### src/rtl/cnn_pkg.sv
// Shared CNN datapath definitions: pixel width, window packing order and
// counter-width helpers used by the window generator, mult_adder and kernel loader.
package cnn_pkg;

  localparam int DATA_W_DEF = 8;
  localparam int IMG_W_DEF  = 8;
  localparam int IMG_H_DEF  = 8;

  localparam int COL_W_DEF = (IMG_W_DEF > 1) ? $clog2(IMG_W_DEF) : 1;
  localparam int ROW_W_DEF = (IMG_H_DEF > 1) ? $clog2(IMG_H_DEF) : 1;

  // Byte slot of window element (r, c); r = 0 is the oldest row, c = 0 the leftmost column.
  function automatic int win_idx(input int r, input int c, input int k);
    return r * k + c;
  endfunction

  function automatic int cnt_w(input int n);
    return (n > 1) ? $clog2(n) : 1;
  endfunction

endpackage

### src/rtl/sliding_window_gen_line_buffer.sv
// One image-row delay line: read the stored pixel at addr, overwrite it with din when en.
module line_buffer
  import cnn_pkg::*;
#(
  parameter int DATA_W = DATA_W_DEF,
  parameter int DEPTH  = IMG_W_DEF
) (
  input  logic                     clock,
  input  logic                     en,
  input  logic [cnt_w(DEPTH)-1:0]  addr,
  input  logic [DATA_W-1:0]        din,
  output logic [DATA_W-1:0]        dout
);

  logic [DATA_W-1:0] mem [DEPTH];

  // Contents are deliberately left unreset; readers only trust a column once it was rewritten.
  always_ff @(posedge clock) begin
    if (en) mem[addr] <= din;
  end

  assign dout = mem[addr];

endmodule

### src/rtl/sliding_window_gen.sv
// KxK sliding-window generator: row-major pixel stream in, flattened windows out.
// Optional frame-sync input `sof` when SW_FRAME_SYNC_EN is defined.
module sliding_window_gen
  import cnn_pkg::*;
#(
  parameter int DATA_W = DATA_W_DEF,
  parameter int K      = 4,
  parameter int IMG_W  = IMG_W_DEF,
  parameter int IMG_H  = IMG_H_DEF
) (
  input  logic                    clock,
  input  logic                    reset,
  input  logic                    in_valid,
  input  logic [DATA_W-1:0]       pixel_in,
`ifdef SW_FRAME_SYNC_EN
  input  logic                    sof,
`endif
  output logic                    out_valid,
  output logic [DATA_W*K*K-1:0]   out_window,
  output logic                    out_last
);

  localparam int COL_W = cnt_w(IMG_W);
  localparam int ROW_W = cnt_w(IMG_H);

  logic [COL_W-1:0]  col, col_eff, col_nxt;
  logic [ROW_W-1:0]  row, row_eff, row_nxt;
  logic              frame_start;
  logic              win_ok, last_px;
  logic [DATA_W-1:0] tap    [K-1];
  logic [DATA_W-1:0] lb_din [K-1];
  logic [DATA_W-1:0] new_col [K];
  logic [DATA_W-1:0] win [K][K];

`ifdef SW_FRAME_SYNC_EN
  assign frame_start = in_valid & sof;
`else
  assign frame_start = 1'b0;
`endif

  // A frame-start pixel is handled exactly as if the counters already sat at (0,0).
  assign col_eff = frame_start ? '0 : col;
  assign row_eff = frame_start ? '0 : row;

  always_comb begin
    col_nxt = col_eff + COL_W'(1);
    row_nxt = row_eff;
    if (col_eff == COL_W'(IMG_W - 1)) begin
      col_nxt = '0;
      row_nxt = (row_eff == ROW_W'(IMG_H - 1)) ? '0 : row_eff + ROW_W'(1);
    end
  end

  assign win_ok  = (row_eff >= ROW_W'(K - 1)) && (col_eff >= COL_W'(K - 1));
  assign last_px = (row_eff == ROW_W'(IMG_H - 1)) && (col_eff == COL_W'(IMG_W - 1));

  // Chain: buffer 0 holds the previous row, buffer j holds the row j+1 above the current one.
  for (genvar j = 0; j < K - 1; j++) begin : g_lb
    if (j == 0) begin : g_head
      assign lb_din[j] = pixel_in;
    end else begin : g_link
      assign lb_din[j] = tap[j-1];
    end

    line_buffer #(
      .DATA_W (DATA_W),
      .DEPTH  (IMG_W)
    ) u_line_buffer (
      .clock (clock),
      .en    (in_valid),
      .addr  (col_eff),
      .din   (lb_din[j]),
      .dout  (tap[j])
    );
  end

  always_comb begin
    for (int r = 0; r < K - 1; r++) new_col[r] = tap[K-2-r];
    new_col[K-1] = pixel_in;
  end

  always_ff @(posedge clock or negedge reset) begin
    if (!reset) begin
      col       <= '0;
      row       <= '0;
      out_valid <= 1'b0;
      out_last  <= 1'b0;
      for (int r = 0; r < K; r++)
        for (int c = 0; c < K; c++)
          win[r][c] <= '0;
    end else begin
      out_valid <= in_valid & win_ok;
      out_last  <= in_valid & win_ok & last_px;
      if (in_valid) begin
        col <= col_nxt;
        row <= row_nxt;
        for (int r = 0; r < K; r++) begin
          for (int c = 0; c < K - 1; c++) win[r][c] <= win[r][c+1];
          win[r][K-1] <= new_col[r];
        end
      end
    end
  end

  always_comb begin
    out_window = '0;
    for (int r = 0; r < K; r++)
      for (int c = 0; c < K; c++)
        out_window[DATA_W*win_idx(r, c, K) +: DATA_W] = win[r][c];
  end

endmodule

### config.mk
export PLATFORM = ihp-sg13g2
export DESIGN_NAME = sliding_window_gen
export DESIGN_NICKNAME = d
export VERILOG_FILES = /design/src/rtl/cnn_pkg.sv /design/src/rtl/sliding_window_gen_line_buffer.sv /design/src/rtl/sliding_window_gen.sv
export SDC_FILE = /design/constraint.sdc
export NUM_CORES = 1
export LEC_CHECK = 0
export BUFFER_PORTS_ARGS = -buffer_cell sg13g2_buf_2
export CORE_MARGIN = 20
export CORE_UTILIZATION = 55
export DETAILED_ROUTE_END_ITERATION = 16
export PLACE_DENSITY = 0.78
export SLEW_MARGIN = 20
export SYNTH_ARGS = -nofsm -noshare
export SYNTH_HDL_FRONTEND = slang
export SYNTH_SLANG_ARGS = --single-unit
export TNS_END_PERCENT = 100
### constraint.sdc
create_clock -name clock -period 1.5 [get_ports clock]
set_clock_uncertainty 0.05 [all_clocks]
set_input_delay 0.3 -clock clock [delete_from_list [all_inputs] [get_ports clock]]
set_output_delay 0.3 -clock clock [all_outputs]
set_load 0.05 [all_outputs]
==> flow_summary.yaml, run 1 <==
floorplan:
  rows: 57
  dieArea_um2: 67060
  io_pins: 141
  fp.dieH_um: 259.0
  start_util_pct: 56.04
  tap_cells: 0
  coreArea_um2: 47060
  fp.dieW_um: 259.0
synth:
  syn_area_per_cell_um2: 24.88
  synthFlopType: "dfrbpq_1"
  yosys_warnings: 1
  seq_area_frac_synth_pct: 60.94
  synthDistinctLibCells: 32
  synth_area_leaders: "dfrbpq_1 (61%), mux2_1 (23%), buf_8 (2.3%), a22oi_1 (1.9%), a21oi_1 (1.7%)"
  synth_comb_area_leader: "multiplexers"
  syn_area_um2: 26370
  yosys.cell_count.top_type: "mux2_1"
  synth_top_area_cell: "dfrbpq_1"
  synthXorXnorAreaFrac_pct: 0.2753
  muxShareOfSynthArea_pct: 22.98
  ys_ff_latch: 328
  yosys.area_share.simple_pct: 4.624
  synth_top_area_share_pct: 60.94
  synth-compound-area-share_pct: 5.904
  synthCells: 1060
  synth_commonest_cells: "mux2_1 (334), dfrbpq_1 (328), a21oi_1 (50), a22oi_1 (46), nand2_1 (42)"
cells_and_area:
  nets: 1531
  diodes: 0
  areaGrowthSynthToFinish_pct: 19.73
  design_area_um2: 31570
  drive_gt1_share_pct: 18.69
cts:
  cts_sinks: 328
  cts_htree_levels: 3
  clk_latency_ps: 320
  root_buffer: "buf_8"
  numCtsBuffers: 50
  path_clk_slew_ps: 30
  cts-hold-fix-buffers: 0
  clk_path_buf_depth: 3
  cts_tree: "built"
sta:
  finalSetupViolations: 0
  fin_tns_setup_ps: 0
  rsz0062_at_grt: "no"
  finalCritPeriodShare_pct: 93.89
  max_freq_ghz: 0.7100
  period_needed_ps: 1408
  worst_pin_slew_ps: 252.9
  maxSlewHeadroom_pct: 89.91
  drv_fanout: 0
  hold_viol_final: 0
  slew_viol_final: 0
  whs_ps: 138.9
  setup_ws_ps: 91.61
detailed_routing:
  dr_wl_metal4_um: 788
  ant_nets: 0
  wl_per_cell_um: 30.80
  maxUsedRoutingLayer: "Metal4"
  drt-metal2-wl_mm: 24.39
  dr.pass1.iters: 5
  drtIter0Drc: 416
  drt-vias-per-instance: 5.927
  route.detailed.drc: 0
  via_count: 9039
  routed_wl_mm: 46.97
  route.metal3.wl_mm: 21.79
pwr:
  finalPower_mw: 37.72
  powerDensity_nw_per_um2: 1195
  cellLeakagePower_nw: 1226
  irDropWorstVdd_mv: 13.25
flow_run:
  cap_viol_max_count: 0
global_route:
  grt_usage_pct: 9.178
  grt_pass1_wl_mm: 71.83
  grt_pass1_vias: 9782
  grt_max_degree: 9
  gr-total-overflow: 0
  antenna_found_initial: 0
hold_path:
  hp-start: "pixel_in[5]"
  worst_hold_path_type: "input pin to flop"
  min_path_cells: 2
  hold_path_end: "out_window[125]$_DFFE_PN0P_"
worst_setup_path:
  r2r_start: "col[1]$_DFFE_PN0P_"
  worstPathArrival_ps: 1540
  timing.rr.end: "g_lb[2].u_line_buffer.mem[7][0]$_DFFE_PP_"
  reg2regPathDepth: 4
  critical_path_peak_fanout: 8
  start_kind: "flop"
  end_kind: "flop"
  required_ps: 1630
  regToRegSetupSlack_ps: 90
  crit_type: "flop to flop"
placed_design:
  post-place-ws_ps: 58.31
  numPortBuffers: 140
  place.gp.congestion: 0.4600
  dpl.hpwl_mm: 35.36
  placed_cell_area_um2: 29160
run_status:
  status: "finished clean"
[routing by layer]
metal   vias to the layer above  GRT usage (%)
Metal1                     4765              -
Metal2                     4160          21.98
Metal3                      114          15.30
Metal4                        0        0.08464
Metal5                        -              0
[stage by stage]
stage / util (%) / std cells
floorplan: - / 1251
global placement: 61.98 / 1467
detailed placement: 61.98 / 1467
CTS: 67.06 / 1524
global route: 67.09 / 1525
finish: 67.09 / 1525
[cell type report]
| class | instances | area [um2] |
|---|---|---|
| clock buffers | 57 | 2390 |
| fillers | 2022 | 15490 |
| inverters | 18 | 97.98 |
| multi-input cells | 629 | 8911 |
| flip-flops and latches | 328 | 16070 |
| tie cells | 192 | 1393 |
| repair buffers | 301 | 2711 |
[logic make-up (layout without fill, tap and decap cells)]
logic type	count (synthesis)	count (layout)
flops	328	328
buf+inv	102	376
compound gates	150	150
other cells	1	192
simple gates	140	140
xor+xnor	5	5
mux	334	334
[how the worst max path moves through the flow]
stage	startpoint	to	cells past startpoint
after global placement	col[2]$_DFFE_PN0P_	g_lb[2].u_line_buffer.mem[7][1]$_DFFE_PP_	6
after detailed placement	col[2]$_DFFE_PN0P_	g_lb[2].u_line_buffer.mem[7][1]$_DFFE_PP_	6
after floorplan	in_valid	g_lb[1].u_line_buffer.mem[2][3]$_DFFE_PP_	6
after CTS	col[2]$_DFFE_PN0P_	g_lb[2].u_line_buffer.mem[7][1]$_DFFE_PP_	6
after global routing	col[0]$_DFFE_PN0P_	g_lb[1].u_line_buffer.mem[4][4]$_DFFE_PP_	7
final	col[1]$_DFFE_PN0P_	g_lb[2].u_line_buffer.mem[7][0]$_DFFE_PP_	4
[cells in the final DEF (no fill, tap or decap), types with 6 or more instances in the layout]
cell      Yosys  routed
tiehi         1     192
dfrbpq_1    328     328
nor2b_1      16      16
buf_4        17      13
nand2_1      42      42
buf_8        26      15
and2_1        6       6
inv_1        18      18
a21oi_1      50      50
mux2_1      334     334
o21ai_1      30      30
buf_1        11      98
a22oi_1      46      46
nor2_1       34      34
nand2b_1      8       8
a21o_1        9       9
a221oi_1      9       9
buf_16        2      48
a21oi_2       6       6
nand2_2      12      12
buf_2        28     184
and3_1        7       7
[worst max-delay path, stage by stage, from the launching register on]
cell	delay, ps
dfrbpq_1	290
and2_1	280
nand3_1	280
buf_1	240
o21ai_1	140
[flip-flops by register name (all words and copies together), names as in the netlist]
name	count
col	3
out_window	128
g_lb.u_line_buffer.mem	192
out_last	1
out_valid	1
row	3
[report_power, final]
part           switching, mW  total (mW)  internal [mW]
logic                   6.60        11.5           4.93
clock network           2.51        7.58           5.06
registers               1.51        18.6           17.1
[timing repair]
action | 4_1_cts | 5_1_grt
setup buffers | 0 | 1
setup endpoints to repair | 0 | 17
gates resized for setup | 0 | 4
Note: power is estimated with default switching activity, not from simulation.
==> inputs of run 2 (changes only) <==
--- a/config.mk
+++ b/config.mk
@@ -7,7 +7,7 @@
 export LEC_CHECK = 0
 export BUFFER_PORTS_ARGS = -buffer_cell sg13g2_buf_2
 export CORE_MARGIN = 20
-export CORE_UTILIZATION = 55
+export CORE_UTILIZATION = 53
 export DETAILED_ROUTE_END_ITERATION = 16
 export PLACE_DENSITY = 0.78
 export SLEW_MARGIN = 20
==> constraint.sdc (replaced) <==
create_clock -name clock -period 1.2 [get_ports clock]
set_clock_uncertainty 0.05 [all_clocks]
set_input_delay 0.24 -clock clock [delete_from_list [all_inputs] [get_ports clock]]
set_output_delay 0.24 -clock clock [all_outputs]
set_load 0.05 [all_outputs]
==> flow_summary.yaml, run 2 (synthesis results as in run 1) <==
sta:
  period_needed_ps: 1256
  rsz0062_at_grt: "yes"
  fin_tns_setup_ps: -1762
  worst_pin_slew_ps: 230.9
  maxSlewHeadroom_pct: 90.79
  max_freq_ghz: 0.7959
  hold_viol_final: 0
  drv_fanout: 0
  slew_viol_final: 0
  finalSetupViolations: 69
  setup_ws_ps: -56.47
  whs_ps: 78.25
  finalCritPeriodShare_pct: 104.7
pwr:
  cellLeakagePower_nw: 1251
  powerDensity_nw_per_um2: 1476
  irDropWorstVdd_mv: 27.81
cells_and_area:
  regMostFlops: "g_lb.u_line_buffer.mem"
  layout_commonest_cell: "mux2_1"
  drive_gt1_share_pct: 26.45
  diodes: 0
  multiInputGateArea_um2: 9108
  mostFrequentLayoutCells: "mux2_1 (331), dfrbpq_1 (325), tiehi (192)"
  seqCellArea_um2: 16070
  areaGrowthSynthToFinish_pct: 30.42
  largest_register_ff_count: 192
  nets: 1632
  design_area_um2: 34390
  postLayoutCoreUtil_pct: 70.43
  filler_cell_count: 1899
placed_design:
  placed_cell_area_um2: 30510
  dpl.hpwl_mm: 37.12
  post-place-ws_ps: -155.4
  place.gp.congestion: 0.5273
  numPortBuffers: 140
hold_path:
  hp-start: "pixel_in[5]"
  min_path_cells: 2
  hold_path_end: "g_lb[0].u_line_buffer.mem[5][5]$_DFFE_PP_"
  worst_hold_path_type: "input pin to flop"
detailed_routing:
  drt-vias-per-instance: 6.076
  ant_nets: 0
  route.detailed.drc: 0
  wl_per_cell_um: 32.42
  routed_wl_mm: 52.72
  dr.pass1.iters: 4
  drtIter0Drc: 472
  via_count: 9879
cts:
  clk_path_buf_depth: 3
  cts_tree: "built"
  cts_htree_levels: 3
  cts_sinks: 328
  path_clk_slew_ps: 30
  root_buffer: "buf_8"
  clk_latency_ps: 320
  numCtsBuffers: 50
floorplan:
  coreArea_um2: 48830
  rows: 58
  io_pins: 141
  start_util_pct: 54.00
  tap_cells: 0
  dieArea_um2: 69200
  fp.dieH_um: 263.1
  fp.dieW_um: 263.1
run_status:
  status: "complete, but fails checks"
  violations: "negative setup slack"
worst_setup_path:
  required_ps: 1330
  start_kind: "flop"
  timing.rr.end: "out_window[25]$_DFFE_PN0P_"
  reg2regPathDepth: 8
  regToRegSetupSlack_ps: -60
  crit_type: "flop to flop"
  end_kind: "flop"
  critical_path_peak_fanout: 8
  worstPathArrival_ps: 1390
  r2r_start: "col[0]$_DFFE_PN0P_"
global_route:
  grt_pass1_wl_mm: 76.26
  grt_max_degree: 9
  gr-total-overflow: 0
  antenna_found_initial: 0
  grt_usage_pct: 9.419
  grt_pass1_vias: 10336
flow_run:
  cap_viol_max_count: 0
-- run 2: cell count changes in the layout (fill, tap and decap cells not counted), sizes merged --
cell / previous run / this run
buf: 358 / 459
-- run 2: worst max-delay path by stage --
stage                             from                                         to  slack, ps
finish              col[0]$_DFFE_PN0P_                 out_window[25]$_DFFE_PN0P_        -60
global route        col[2]$_DFFE_PN0P_                 out_window[28]$_DFFE_PN0P_       -110
CTS                 col[0]$_DFFE_PN0P_                 out_window[28]$_DFFE_PN0P_        -40
detailed placement  col[2]$_DFFE_PN0P_  g_lb[0].u_line_buffer.mem[5][1]$_DFFE_PP_       -160
global placement    col[2]$_DFFE_PN0P_  g_lb[0].u_line_buffer.mem[5][1]$_DFFE_PP_       -100
floorplan           col[0]$_DFFE_PN0P_                 out_window[90]$_DFFE_PN0P_        110
-- run 2: metrics by stage --
step	total power, mW	instances
floorplan	33.58	1251
global placement	38.51	1522
detailed placement	38.93	1522
CTS	48.92	1586
global route	52.56	1626
finish	50.76	1626
-- run 2: repair_timing --
item	in CTS	in global routing
hold buffers	0	0
resized for setup	31	106
endpoints found under the hold margin	0	0
setup buffers	8	40
pin swaps	10	59
setup endpoints to repair	202	194
-- run 2: worst max-delay path, stage by stage, from the launching register on --
cell	delay, ps
dfrbpq_2	220
buf_16	100
buf_16	70
buf_16	70
buf_1	80
mux2_1	170
mux2_1	120
a221oi_1	150
a22oi_1	80
-- run 2: area by class of cell --
cell class / instances / area share (%)
clock buffer: 57 / 6.948
sequential: 328 / 46.74
multi-input combinational: 629 / 26.49
tie: 192 / 4.052
timing repair buffer: 402 / 15.47
inverter: 18 / 0.3060
-- run 2: power breakdown --
group | switching [mW] | internal, mW | total, mW
clock | 3.21 | 6.33 | 9.53
combinational | 9.08 | 8.69 | 17.8
sequential | 2.05 | 21.4 | 23.5
total | 14.3 | 36.4 | 50.8
-- run 2: layer usage --
| layer | wire length [um] | track usage (%) | part of all wire, % | up-vias |
|---|---|---|---|---|
| Metal2 | 27780 | 23.35 | 53 | 4670 |
| Metal1 | - | - | - | 4969 |
| Metal4 | 1781 | 0.05031 | 3.4 | 2 |
| Metal3 | 23160 | 15.15 | 44 | 238 |
| Metal5 | 3 | 0 | 0.0057 | - |
==> inputs of run 3 (changes only) <==
--- a/config.mk
+++ b/config.mk
@@ -5,11 +5,11 @@
 export SDC_FILE = /design/constraint.sdc
 export NUM_CORES = 1
 export LEC_CHECK = 0
-export BUFFER_PORTS_ARGS = -buffer_cell sg13g2_buf_2
 export CORE_MARGIN = 20
-export CORE_UTILIZATION = 53
+export CORE_UTILIZATION = 55
 export DETAILED_ROUTE_END_ITERATION = 16
-export PLACE_DENSITY = 0.78
+export DONT_BUFFER_PORTS = 1
+export PLACE_DENSITY = 0.77
 export SLEW_MARGIN = 20
 export SYNTH_ARGS = -nofsm -noshare
 export SYNTH_HDL_FRONTEND = slang
==> constraint.sdc (replaced) <==
create_clock -name clock -period 1.2 [get_ports clock]
set_clock_uncertainty 0.05 [all_clocks]
set_input_delay 0.06 -clock clock [delete_from_list [all_inputs] [get_ports clock]]
set_output_delay 0.06 -clock clock [all_outputs]
set_load 0.05 [all_outputs]
==> flow_summary.yaml, run 3 (synthesis results as in run 1) <==
run_status:
  status: "complete, but fails checks"
  violations: "negative hold slack, negative setup slack"
sta:
  finalSetupViolations: 142
  whs_ps: -205.3
  fin_tns_setup_ps: -7988
  hold_viol_final: 137
  period_needed_ps: 1313
  setup_ws_ps: -113.2
  finalCritPeriodShare_pct: 109.4
  max_freq_ghz: 0.7615
  slew_viol_final: 0
  worst_pin_slew_ps: 344.1
  rsz0062_at_grt: "yes"
  maxSlewHeadroom_pct: 86.28
  drv_fanout: 0
floorplan:
  fp.dieW_um: 259.0
  dieArea_um2: 67060
  io_pins: 141
  tap_cells: 0
  rows: 57
  start_util_pct: 56.04
  fp.dieH_um: 259.0
  coreArea_um2: 47060
cells_and_area:
  drive_gt1_share_pct: 16.14
  layout_commonest_cell: "mux2_1"
  mostFrequentLayoutCells: "mux2_1 (331), dfrbpq_1 (324), tiehi (192)"
  nets: 1555
  postLayoutCoreUtil_pct: 72.04
  diodes: 0
  areaGrowthSynthToFinish_pct: 28.56
  largest_register_ff_count: 192
  regMostFlops: "g_lb.u_line_buffer.mem"
detailed_routing:
  drt-vias-per-instance: 6.448
  wl_per_cell_um: 36.77
  ant_nets: 0
  route.detailed.drc: 0
  routed_wl_mm: 56.96
  via_count: 9988
  dr.pass1.iters: 4
  drtIter0Drc: 629
global_route:
  metal2_usage_pct: 26.24
  grt_pass1_vias: 10165
  grt_pass1_wl_mm: 79.74
  antenna_found_initial: 0
  grt_max_degree: 137
  gr-total-overflow: 0
  grt_busiest_layer: "Metal2"
  grt_usage_pct: 10.35
  grtUsagemetal4_pct: 0.2148
  grtUsagemetal3_pct: 16.01
worst_setup_path:
  crit_type: "flop to flop"
  required_ps: 1350
  path_cells: "buf_8 -> buf_16 -> buf_16 -> buf_1 -> mux2_1 -> a22oi_1 -> nand2_2 -> buf_8 -> mux2_1"
  worstPathArrival_ps: 1460
  path_buf_inv: 5
  crit_slowest_cell: "dfrbpq_2"
  critical_path_peak_fanout: 8
  end_kind: "flop"
  path_delay_family: "buffers and inverters"
  critPathMaxStageDelay_ps: 200
  start_kind: "flop"
pwr:
  p_comb_share_pct: 29.4
  cellLeakagePower_nw: 1184
  seq_power_share_pct: 51.7
  swShare_pct: 28.55
  irDropWorstVdd_mv: 18.22
  internal_power_mw: 36.50
  powerDensity_nw_per_um2: 1507
  p_switching_mw: 14.59
  clkPwrFrac_pct: 18.9
cts:
  clk_latency_ps: 330
  cts_sinks: 328
  numCtsBuffers: 50
  root_buffer: "buf_8"
  cts-hold-fix-buffers: 108
  clk_path_buf_depth: 3
  path_clk_slew_ps: 30
  cts_htree_levels: 3
  cts_tree: "built"
flow_run:
  cap_viol_max_count: 0
hold_path:
  worst_hold_path_type: "input pin to async pin"
placed_design:
  dpl.hpwl_mm: 33.34
  numPortBuffers: 0
  post-place-ws_ps: -126.6
  place.gp.congestion: 0.4628
## run 3: final timing paths
kind / slack (ps) / from / cells past startpoint / end
worst max register to register: -110 / col[0]$_DFFE_PN0P_ / 9 / g_lb[2].u_line_buffer.mem[2][3]$_DFFE_PP_
worst min register to register: 240 / g_lb[1].u_line_buffer.mem[7][4]$_DFFE_PP_ / 2 / g_lb[1].u_line_buffer.mem[7][4]$_DFFE_PP_
worst min-delay path: -210 / reset / 0 / out_window[71]$_DFFE_PN0P_
worst max-delay path: -110 / col[0]$_DFFE_PN0P_ / 9 / g_lb[2].u_line_buffer.mem[2][3]$_DFFE_PP_
max in group asynchronous: 1200 / reset / 0 / out_window[115]$_DFFE_PN0P_
min in group clock: 0 / in_valid / 2 / out_window[56]$_DFFE_PN0P_
## run 3: stage by stage
step           instance area, um2  cells  total power [mW]
3_3_place_gp                28640   1324             37.45
4_1_cts                     33090   1500             49.30
6_report                    33900   1549             51.09
3_5_place_dp                28640   1324             37.83
2_1_floorplan               27750   1251             33.58
5_1_grt                     33900   1549             52.74
## run 3: layer usage
metal / share of wire (%) / routed length (um)
Metal3: 42 / 24170
Metal4: 4.0 / 2253
Metal5: 0 / 0
Metal2: 54 / 30540
## run 3: cell type report
cell class / count / area (um2)
sequential: 328 / 16080
clock buffer: 57 / 2390
tie: 192 / 1393
multi-input combinational: 629 / 9077
inverter: 18 / 101.6
timing repair buffer: 325 / 4861
fill: 1696 / 13160
## run 3: power by group through the flow
| stage | Sequential [mW] | Combinational, mW | Clock [mW] |
|---|---|---|---|
| after floorplan | 25.5 | 8.06 | 0 |
| after global placement | 26.2 | 11.2 | 0 |
| after detailed placement | 26.3 | 11.5 | 0 |
| after CTS | 26.3 | 13.5 | 9.51 |
| after global routing | 26.8 | 15.9 | 10.0 |
| final | 26.4 | 15.0 | 9.67 |
## run 3: what timing repair did
action	4_1_cts	5_1_grt
setup buffers	11	38
pin swaps	14	55
setup endpoints to repair	170	209
hold endpoints to repair	295	97
resized for setup	40	76
